`config.mk`:
```
export PLATFORM = ihp-sg13g2
export DESIGN_NAME = fetch_unit
export DESIGN_NICKNAME = d
export VERILOG_FILES = /design/src/rtl/fetch_pkg.sv /design/src/rtl/fetch_queue.sv /design/src/rtl/fetch_unit.sv
export SDC_FILE = /design/constraint.sdc
export NUM_CORES = 1
export LEC_CHECK = 0
export BUFFER_PORTS_ARGS = -buffer_cell sg13g2_buf_2
export CORE_ASPECT_RATIO = 1.1
export CORE_MARGIN = 30
export CORE_UTILIZATION = 55
export CTS_CLUSTER_DIAMETER = 50
export DETAILED_ROUTE_END_ITERATION = 8
export PLACE_DENSITY = 0.79
export REMOVE_ABC_BUFFERS = 1
export SLEW_MARGIN = 30
export SYNTH_ARGS = -nofsm -noshare
export SYNTH_HDL_FRONTEND = slang
export SYNTH_HIERARCHICAL = 1
export SYNTH_SLANG_ARGS = --single-unit
export TNS_END_PERCENT = 30
```
`constraint.sdc`:
```
create_clock -name clk -period 1.7 [get_ports clk]
set_input_delay 0.085 -clock clk [delete_from_list [all_inputs] [get_ports clk]]
set_output_delay 0.085 -clock clk [all_outputs]
set_load 0.01 [all_outputs]
```
`src/rtl/fetch_pkg.sv`:
```
// Shared constants and types for the instruction fetch slice.
package fetch_pkg;

  localparam int DWIDTH_DEF = 16;
  localparam int AWIDTH_DEF = 16;
  localparam int QDEPTH_DEF = 4;

  localparam logic [3:0] HALT_OPCODE = 4'hF;

  typedef struct packed {
    logic [AWIDTH_DEF-1:0] pc;
    logic [DWIDTH_DEF-1:0] instr;
  } fetch_entry_t;

endpackage

```
`src/rtl/fetch_queue.sv`:
```
// Circular prefetch queue of {pc, instr} entries with push/pop/flush.
module fetch_queue
  import fetch_pkg::*;
#(
  parameter int DWIDTH = DWIDTH_DEF,
  parameter int AWIDTH = AWIDTH_DEF,
  parameter int QDEPTH = QDEPTH_DEF,
  localparam int PW = $clog2(QDEPTH),
  localparam int CW = PW + 1
) (
  input  logic              clk,
  input  logic              rst,
  input  logic              push,
  input  logic [AWIDTH-1:0] push_pc,
  input  logic [DWIDTH-1:0] push_instr,
  input  logic              pop,
  input  logic              flush,
  output logic [CW-1:0]     count,
  output logic [AWIDTH-1:0] head_pc,
  output logic [DWIDTH-1:0] head_instr
);

  logic [AWIDTH-1:0] pc_mem    [QDEPTH];
  logic [DWIDTH-1:0] instr_mem [QDEPTH];
  logic [PW-1:0]     head_ptr;
  logic [PW-1:0]     tail_ptr;

  always_ff @(posedge clk or posedge rst) begin
    if (rst) begin
      head_ptr <= '0;
      tail_ptr <= '0;
      count    <= '0;
    end else if (flush) begin
      head_ptr <= '0;
      tail_ptr <= '0;
      count    <= '0;
    end else begin
      if (push) tail_ptr <= tail_ptr + 1'b1;
      if (pop)  head_ptr <= head_ptr + 1'b1;
      count <= count + CW'(push) - CW'(pop);
    end
  end

  // Storage is not reset; only the pointers define what is valid.
  always_ff @(posedge clk) begin
    if (push) begin
      pc_mem[tail_ptr]    <= push_pc;
      instr_mem[tail_ptr] <= push_instr;
    end
  end

  assign head_pc    = pc_mem[head_ptr];
  assign head_instr = instr_mem[head_ptr];

endmodule

```
`src/rtl/fetch_unit.sv`:
```
// Instruction fetch: PC sequencing, redirect and optional HALT stop over a prefetch queue.
// Optional feature: define FETCH_HALT_EN to stop fetching after a HALT opcode word.
module fetch_unit
  import fetch_pkg::*;
#(
  parameter int DWIDTH = DWIDTH_DEF,
  parameter int AWIDTH = AWIDTH_DEF,
  parameter int QDEPTH = QDEPTH_DEF,
  parameter logic [AWIDTH-1:0] RESET_PC = '0
) (
  input  logic              clk,
  input  logic              rst,
  output logic [AWIDTH-1:0] mem_addr,
  output logic              mem_enable,
  output logic              mem_wr,
  output logic [DWIDTH-1:0] mem_data_in,
  input  logic [DWIDTH-1:0] mem_data_out,
  input  logic              redirect,
  input  logic [AWIDTH-1:0] redirect_pc,
  output logic              instr_valid,
  output logic [DWIDTH-1:0] instr,
  output logic [AWIDTH-1:0] instr_pc,
  input  logic              instr_ready,
  output logic              halted
);

  localparam int CW = $clog2(QDEPTH) + 1;
  localparam logic [CW-1:0]     FULL   = CW'(QDEPTH);
  localparam logic [AWIDTH-1:0] PC_RST = {RESET_PC[AWIDTH-1:1], 1'b0};

  logic [AWIDTH-1:0] pc;
  logic [CW-1:0]     count;
  logic              pop;

  assign mem_wr      = 1'b0;
  assign mem_data_in = '0;
  assign mem_addr    = pc;

  always_comb begin
    mem_enable = !rst && !redirect && !halted && (count < FULL);
  end

  assign instr_valid = (count != '0);
  assign pop         = instr_valid && instr_ready;

  always_ff @(posedge clk or posedge rst) begin
    if (rst)             pc <= PC_RST;
    else if (redirect)   pc <= {redirect_pc[AWIDTH-1:1], 1'b0};
    else if (mem_enable) pc <= pc + AWIDTH'(2);
  end

`ifdef FETCH_HALT_EN
  always_ff @(posedge clk or posedge rst) begin
    if (rst)           halted <= 1'b0;
    else if (redirect) halted <= 1'b0;
    else if (mem_enable && (mem_data_out[15:12] == HALT_OPCODE)) halted <= 1'b1;
  end
`else
  assign halted = 1'b0;
`endif

  fetch_queue #(
    .DWIDTH (DWIDTH),
    .AWIDTH (AWIDTH),
    .QDEPTH (QDEPTH)
  ) u_queue (
    .clk        (clk),
    .rst        (rst),
    .push       (mem_enable),
    .push_pc    (pc),
    .push_instr (mem_data_out),
    .pop        (pop),
    .flush      (redirect),
    .count      (count),
    .head_pc    (instr_pc),
    .head_instr (instr)
  );

endmodule

```
==> flow_metrics.tcl, run 1 <==
set metrics [dict create \
    start_kind "register" \
    cts_buffers 49 \
    slew_headroom 0.846 \
    seq_area_frac_synth 0.579 \
    finalMaxSlewViolations 0 \
    synth_top_cell_area_share 0.579 \
    final_common_cell "dfrbpq_1" \
    setup_violations 0 \
    start_util 0.553 \
    n_antenna_cell 0 \
    syn_inst 482 \
    dp_hpwl_um 17200 \
    antenna_found_initial 0 \
    cp-end-kind "register" \
    period_minus_slack_ns 1.53 \
    firstDrtPassIters 4 \
    syn2layout_area_growth_pct 30.1 \
    final_cell_mix "150 x dfrbpq_1, 129 x mux2_1, 128 x tiehi, 88 x buf_2, 45 x buf_1" \
    yosysTopAreaCell "dfrbpq_1" \
    ys_ff_latch 150 \
    ios 104 \
    worstPathArrival_ns 1.77 \
    synth_cell_types 33 \
    portBuffers 83 \
    ff_latch_area_um2 7350 \
    hp-class "in -> reg" \
    fin_skew_ns 0.00393 \
    drive_gt1_frac 0.181 \
    gp_congestion 0.537 \
    setup_slack_ns 0.173 \
    wl_per_cell_um 28.5 \
    fillCellCount 898 \
    power_density_nw_per_um2 829 \
    finalSetupTns_ns 0 \
    taps 0 \
    synth.area.top_cells "dfrbpq_1 58%, mux2_1 18%, mux4_1 9.6%" \
    cts_max_path_buffers 3 \
    drtIter0Drc 239 \
    worstPathMaxFanout 8 \
    core_um2 22900 \
    vias_per_cell 5.54 \
    route.detailed.drc 0 \
    cts_setup_buffers 0 \
    die_w_um 205 \
    hold_violations 0 \
    cts_tree "built" \
    required_ns 1.94 \
    syn_area_um2 12700 \
    placed_cells 716 \
    grt_start_max_net_pins 17 \
    tightest_slew_ns 0.387 \
    violations "max-fanout violations" \
    r2r_slack_ns 0.17 \
    num_vias 4495 \
    whs_path_depth 4 \
    leakage_nw 543 \
    status "complete, but fails checks" \
    maxCapViolations 0 \
    reg2regPathDepth 7 \
    cts_sinks 150 \
    fin_nets 839 \
    fin_util 0.719 \
    peakVddDrop_uv 6500 \
    path_clk_slew_ns 0.03 \
    drv_fanout 1 \
    grt_pass1_wl_um 35600 \
    cts_root_buffer "buf_8" \
    pre_cts_ws_ns 0.146 \
    grt_usage 0.0691 \
    worst-setup-path-type "reg -> reg" \
    routed_wirelength_um 23100 \
    yosys_warnings 4 \
    grt_pass1_vias 4952 \
    final_cells 811 \
    whs_ns 0.0398 \
    insertion_delay_ns 0.37 \
    grt_remaining_overflow 0 \
    rsz0062_at_grt "false" \
    fin_crit_sh 0.899 \
    avgSynthCellArea_um2 26.3 \
    max_freq_mhz 655 \
    cts.htree.levels 5 \
    ant_nets 0 \
    multi_input_area_um2 4690 \
    die_area_um2 44900 \
    dieHeight_um 219 \
    core.rowCount 42 \
]
[final cells by class]
class                           instances  share of cell area
Timing Repair Buffer                  172               0.106
Multi-Input combinational cell        272               0.284
Clock inverter                         10             0.00330
Clock buffer                           49              0.0911
Tie cell                              151              0.0664
Sequential cell                       150               0.445
Inverter                                7             0.00308
[power breakdown]
| part | switching (W) | internal (W) |
|---|---|---|
| registers | 0.000444 | 0.00634 |
| logic | 0.00109 | 0.00178 |
| clock network | 0.00122 | 0.00280 |
| total | 0.00275 | 0.0109 |
[layer usage]
| metal | wire length, µm | up-vias | global-route usage |
|---|---|---|---|
| Metal5 | 24 | - | 0 |
| Metal4 | 211 | 2 | 0 |
| Metal3 | 10200 | 51 | 0.109 |
| Metal2 | 12700 | 2063 | 0.174 |
| Metal1 | - | 2379 | - |
[cell usage after synthesis (all sizes together)]
cell type    n
inv          7
and2         2
nand2       20
tielo        1
buf         51
nand4        4
or4          3
mux4        32
a22oi        3
nor4         5
o21ai       15
or2          1
or3          1
a21oi        1
xor2         5
xnor2       12
nor3         6
nand3       10
mux2       131
nand3b       1
nor2b        7
nor2        13
dfrbpq     150
tiehi        1
[stage by stage]
stage | instance area, µm² | power [W]
final | 16500 | 0.0137
after global placement | 14300 | 0.00958
after floorplan | 13200 | 0.00870
after CTS | 16500 | 0.0138
after detailed placement | 14300 | 0.00970
after global routing | 16500 | 0.0142
[registers in the layout, indices dropped and copies added, names as in the netlist]
name and count:
u_queue/instr_mem 64, u_queue/count 3, u_queue/tail_ptr 2, u_queue/head_ptr 2, mem_addr 15, u_queue/pc_mem 64
[cell families after synthesis]
group                     share of synthesized area
buffers and inverters                        0.0508
other                                       0.00114
muxes                                         0.284
and+or+nand+nor                              0.0518
AOI/OAI and AO/OA                            0.0140
DFF                                           0.579
xor gates and xnor gates                     0.0194
[path summary, 6_finish.rpt]
check                                                 from                                  to
max                             u_queue/count[2]$_DFF_PP0_  u_queue/instr_mem[0][13]$_DFFE_PP_
min                                                    rst             mem_addr[1]$_DFFE_PP0P_
max reg2reg                     u_queue/count[2]$_DFF_PP0_  u_queue/instr_mem[0][13]$_DFFE_PP_
min reg2reg                u_queue/pc_mem[2][14]$_DFFE_PP_     u_queue/pc_mem[2][14]$_DFFE_PP_
max in group asynchronous                              rst            mem_addr[13]$_DFFE_PP0P_
min in group asynchronous                              rst     u_queue/tail_ptr[1]$_DFFE_PP0P_
[worst max-delay path: stages, from the launching register on]
cell and delay (ns):
dfrbpq_1 0.20, or2_1 0.16, nor2_1 0.07, buf_1 0.19, inv_8 0.04, nor3_2 0.30, buf_1 0.25, mux2_1 0.20
[timing repair]
item,4_1_cts,5_1_grt
setup endpoints to repair,0,1
endpoints found under the hold margin,79,0
hold buffers,36,0
resized for setup,0,1
(Power assumes the default switching activity.)
==> run 2: changes to the inputs <==
Settings changed: ABC_AREA set to 1.
==> flow_metrics.tcl, run 2 <==
set metrics [dict create \
    final_area_um2 16800 \
    hp-class "in -> reg" \
    setup_slack_ns 0.141 \
    cts_sinks 150 \
    yosys_warnings 4 \
    maxCapViolations 0 \
    cts_tree "built" \
    power_density_nw_per_um2 784 \
    worst-setup-path-type "reg -> out" \
    cts_max_path_buffers 3 \
    grt_pass1_vias 6300 \
    final_cells 1141 \
    start_util 0.563 \
    insertion_delay_ns 0.37 \
    metal3_length_um 11600 \
    yosysTopAreaCell "dfrbpq_1" \
    leakage_nw 525 \
    dp_hpwl_um 19900 \
    fin_crit_sh 0.917 \
    ys_ff_latch 150 \
    pre_cts_ws_ns 0.224 \
    num_vias 6366 \
    crit-reg2reg-launch "mem_addr[1]$_DFFE_PP0P_" \
    die_area_um2 46000 \
    start_kind "register" \
    worstPathMaxFanout 8 \
    period_minus_slack_ns 1.56 \
    cts.htree.levels 5 \
    grt_remaining_overflow 0 \
    hold_start "instr_ready" \
    wl_metal4_um 1000 \
    syn2layout_area_growth_pct 27.8 \
    syn_area_um2 13100 \
    cp_cell_sequence "buf_1, buf_1, buf_2, a21oi_1, a22oi_1, buf_2" \
    drive_gt1_frac 0.136 \
    slowest_delay_ns 0.25 \
    drv_fanout 1 \
    startpoint "u_queue/head_ptr[0]$_DFFE_PP0P_" \
    portBuffers 83 \
    synth_cell_types 27 \
    finalMaxSlewViolations 0 \
    seq_area_frac_synth 0.560 \
    setup_violations 0 \
    status "complete, but fails checks" \
    firstDrtPassIters 4 \
    n_antenna_cell 0 \
    synth_common_cells "217 x nand2_1, 150 x dfrbpq_1, 140 x o21ai_1, 75 x a21oi_1, 51 x inv_1" \
    synth.area.top_cells "dfrbpq_1 56%, nand2_1 12%, o21ai_1 9.7%" \
    avgSynthCellArea_um2 16.2 \
    synth_top_cell_area_share 0.560 \
    power_w 0.0132 \
    core_um2 23300 \
    vias_per_cell 5.58 \
    tightest_slew_ns 0.317 \
    taps 0 \
    ios 104 \
    cts_root_buffer "buf_8" \
    placed_cells 1049 \
    drt-metal2-wl_um 14700 \
    ant_nets 0 \
    final_common_cell "nand2_1" \
    final_cell_mix "217 x nand2_1, 150 x dfrbpq_1, 140 x o21ai_1, 128 x tiehi, 90 x buf_2" \
    die_w_um 207 \
    drtIter0Drc 297 \
    routed_wirelength_um 27300 \
    grt_pass1_wl_um 41900 \
    required_ns 1.62 \
    route.detailed.drc 0 \
    place_area_um2 14700 \
    fin_skew_ns 0.00721 \
    cpMaxStageDelayCell "dfrbpq_1" \
    core.rowCount 42 \
    fin_nets 1169 \
    wl_per_cell_um 24.0 \
    gp_congestion 0.538 \
    dr.max_layer_used "Metal4" \
    synth_ff_type "dfrbpq_1" \
    dieHeight_um 222 \
    max_freq_mhz 641 \
    grt_usage 0.0791 \
    whs_ns 0.0864 \
    violations "max-fanout violations" \
    antenna_found_initial 0 \
    path_clk_slew_ns 0.02 \
    peakVddDrop_uv 15100 \
    grt_start_max_net_pins 17 \
    worstPathArrival_ns 1.47 \
    slew_headroom 0.874 \
    cp-end-kind "output port" \
    cts_buffers 49 \
    yosysMostFrequentCell "nand2_1" \
    syn_inst 808 \
    rsz0062_at_grt "false" \
    hold_violations 0 \
    fillCellCount 1053 \
]
## run 2: cell type report
| class | count | area (µm²) | share of cell area |
|---|---|---|---|
| clock buffer | 49 | 1500 | 0.0897 |
| clock inverter | 10 | 54.4 | 0.00325 |
| inverter | 54 | 299 | 0.0178 |
| multi-input combinational | 529 | 4570 | 0.272 |
| sequential | 150 | 7350 | 0.438 |
| tie | 148 | 1070 | 0.0640 |
| timing repair buffer | 201 | 1930 | 0.115 |
## run 2: per-layer routing
metal,up-vias,global-route usage
Metal5,-,0
Metal3,186,0.120
Metal1,3306,-
Metal2,2874,0.204
Metal4,0,0.00125
## run 2: cells by family after synthesis
logic type,after synthesis,share of synthesized area
AO/OA/AOI/OAI,257,0.184
XOR/XNOR,7,0.00774
buffers and inverters,127,0.0919
flip-flops,150,0.560
other,2,0.00111
AND/OR/NAND/NOR,265,0.156
## run 2: path summary, 6_finish.rpt
path,endpoint,slack [ns],cells past startpoint
min,u_queue/head_ptr[0]$_DFFE_PP0P_,0.09,4
min reg2reg,u_queue/pc_mem[1][5]$_DFFE_PP_,0.29,2
max reg2reg,mem_addr[15]$_DFFE_PP0P_,0.23,10
max,instr[13],0.14,6
min in group asynchronous,mem_addr[7]$_DFFE_PP0P_,0.41,3
max in group asynchronous,mem_addr[15]$_DFFE_PP0P_,1.03,4
## run 2: critical path, delay by kind of cell, from the launching register on
| kind | cells | cell delay [ns] |
|---|---|---|
| buffers and inverters | 4 | 0.67 |
| flip-flops | 1 | 0.25 |
| AO/OA/AOI/OAI | 2 | 0.18 |
## run 2: repair_timing
item | in CTS | in global routing
setup buffers | 0 | 0
endpoints found under the hold margin | 83 | 0
hold buffers | 33 | 0
endpoints found under the setup margin | 0 | 12
gates resized for setup | 0 | 5
## run 2: power by group
group	total, W	internal (W)	switching, W
Clock	0.00404	0.00281	0.00123
Sequential	0.00663	0.00622	0.000410
Combinational	0.00249	0.00102	0.00147
Total	0.0132	0.0100	0.00311
## run 2: per-stage QoR
step	util	TNS, ns
global placement	0.628	0
finish	0.719	0
CTS	0.719	0
global route	0.719	0
floorplan	-	-90.97
detailed placement	0.629	0
==> run 3: changes to the inputs <==
Settings changed: CELL_PAD_IN_SITES_DETAIL_PLACEMENT set to 0, CELL_PAD_IN_SITES_GLOBAL_PLACEMENT set to 1, CORE_UTILIZATION 55 to 46, PLACE_DENSITY 0.79 to not set, PLACE_DENSITY_LB_ADDON set to 0.1.
==> flow_metrics.tcl, run 3 (synthesis gave the netlist of run 2 again) <==
set metrics [dict create \
    grt_remaining_overflow 0 \
    worstPathMaxFanout 4 \
    finalSetupTns_ns 0 \
    insertion_delay_ns 0.37 \
    r2r_end "mem_addr[15]$_DFFE_PP0P_" \
    gp_congestion 0.521 \
    cpMaxStageDelayCell "dfrbpq_1" \
    cts_sinks 150 \
    n_antenna_cell 0 \
    ant_nets 0 \
    hold_violations 0 \
    slowest_delay_ns 0.24 \
    status "complete, but fails checks" \
    die_w_um 221 \
    power_w 0.0131 \
    cts_max_path_buffers 3 \
    antenna_found_initial 0 \
    dp_hpwl_um 20800 \
    cp_cell_sequence "nand2_2, nor3_2, nand4_1, nor3_2, nand4_1, nor2b_2, nand2_1, nand2b_1, nand3_1, nand2_1" \
    core_um2 28000 \
    route.detailed.drc 0 \
    drtIter0Drc 242 \
    worstPathArrival_ns 1.86 \
    cp-end-kind "register" \
    cts_tree "built" \
    fin_nets 1174 \
    whs_path_depth 4 \
    crit-reg2reg-launch "mem_addr[1]$_DFFE_PP0P_" \
    drive_gt1_frac 0.143 \
    period_minus_slack_ns 1.61 \
    placed_cells 1053 \
    slew_headroom 0.836 \
    maxCapViolations 0 \
    fin_crit_sh 0.947 \
    fin_util 0.602 \
    violations "max-fanout violations" \
    whs_ns 0.0577 \
    setup_violations 0 \
    cts_root_buffer "buf_8" \
    die_area_um2 52400 \
    grt_start_max_net_pins 17 \
    syn2layout_area_growth_pct 28.3 \
    power_density_nw_per_um2 780 \
    rsz0062_at_grt "true" \
    path_clk_slew_ns 0.03 \
    taps 0 \
    num_vias 6227 \
    final_cell_mix "217 x nand2_1, 150 x dfrbpq_1, 140 x o21ai_1, 128 x tiehi, 95 x buf_2" \
    finalMaxSlewViolations 0 \
    cts.htree.levels 5 \
    firstDrtPassIters 4 \
    ios 104 \
    fillCellCount 1508 \
    hold_path_end "u_queue/head_ptr[0]$_DFFE_PP0P_" \
    cts_buffers 49 \
    grt_usage 0.0698 \
    tightest_slew_ns 0.411 \
    wl_per_cell_um 23.8 \
    r2r_slack_ns 0.09 \
    hold_start "instr_ready" \
    peakVddDrop_uv 24600 \
    required_ns 1.95 \
    grt_pass1_vias 6490 \
    drv_fanout 1 \
    final_cells 1146 \
    start_kind "register" \
    hp-class "in -> reg" \
    worst-setup-path-type "reg -> reg" \
    leakage_nw 796 \
    grt_pass1_wl_um 42400 \
    portBuffers 83 \
    max_freq_mhz 621 \
    start_util 0.470 \
    final_common_cell "nand2_1" \
    core.rowCount 46 \
    fin_skew_ns 0.00588 \
    routed_wirelength_um 27300 \
    vias_per_cell 5.43 \
    dieHeight_um 237 \
    reg2regPathDepth 10 \
]
-- run 3: cell count changes in the layout (fill, tap and decap cells not counted), sizes merged --
cell         before  now
buf             217  223
dlygate4sd3      33   32
-- run 3: area by class of cell --
| class | instances | area, µm² | area share |
|---|---|---|---|
| tie cells | 148 | 1070 | 0.0638 |
| multi-input cells | 529 | 4570 | 0.271 |
| repair buffers | 206 | 1990 | 0.118 |
| flip-flops and latches | 150 | 7350 | 0.436 |
| clock buffers | 49 | 1500 | 0.0893 |
| inverters | 54 | 299 | 0.0178 |
| clock inverters | 10 | 54.4 | 0.00323 |
-- run 3: through the flow --
stage          area, µm²  setup slack, ns
6_report           16800           0.0904
5_1_grt            16800          -0.0374
4_1_cts            16800           0.0734
3_5_place_dp       14700           0.0936
3_3_place_gp       14700            0.171
2_1_floorplan      13300            -1.19
-- run 3: how the worst max path moves through the flow --
stage | from | end | depth (start not counted)
2_1_floorplan | u_queue/count[2]$_DFF_PP0_ | u_queue/instr_mem[0][0]$_DFFE_PP_ | 3
3_3_place_gp | mem_addr[1]$_DFFE_PP0P_ | mem_addr[15]$_DFFE_PP0P_ | 10
3_5_place_dp | mem_addr[1]$_DFFE_PP0P_ | mem_addr[15]$_DFFE_PP0P_ | 10
4_1_cts | mem_addr[1]$_DFFE_PP0P_ | mem_addr[15]$_DFFE_PP0P_ | 10
5_1_grt | mem_addr[1]$_DFFE_PP0P_ | mem_addr[15]$_DFFE_PP0P_ | 10
6_report | mem_addr[1]$_DFFE_PP0P_ | mem_addr[15]$_DFFE_PP0P_ | 10
-- run 3: power by group --
group          switching (W)  internal, W
clock network        0.00124      0.00280
registers           0.000412      0.00622
logic                0.00144      0.00103
-- run 3: timing repair --
item / in CTS / in global routing
hold buffers: 32 / 0
endpoints found under the setup margin: 0 / 4
resized for setup: 0 / 2
setup buffers: 0 / 2
hold endpoints to repair: 82 / 0
-- run 3: metal layers --
layer	global-route usage	wire length (µm)
Metal2	0.178	15100
Metal3	0.108	11700
Metal4	0.000756	456
Metal5	0	0
-- run 3: critical path, delay by kind of cell, from the launching register on --
kind / cells / cell delay [ns]
and+or+nand+nor: 10 / 1.26
DFF: 1 / 0.24
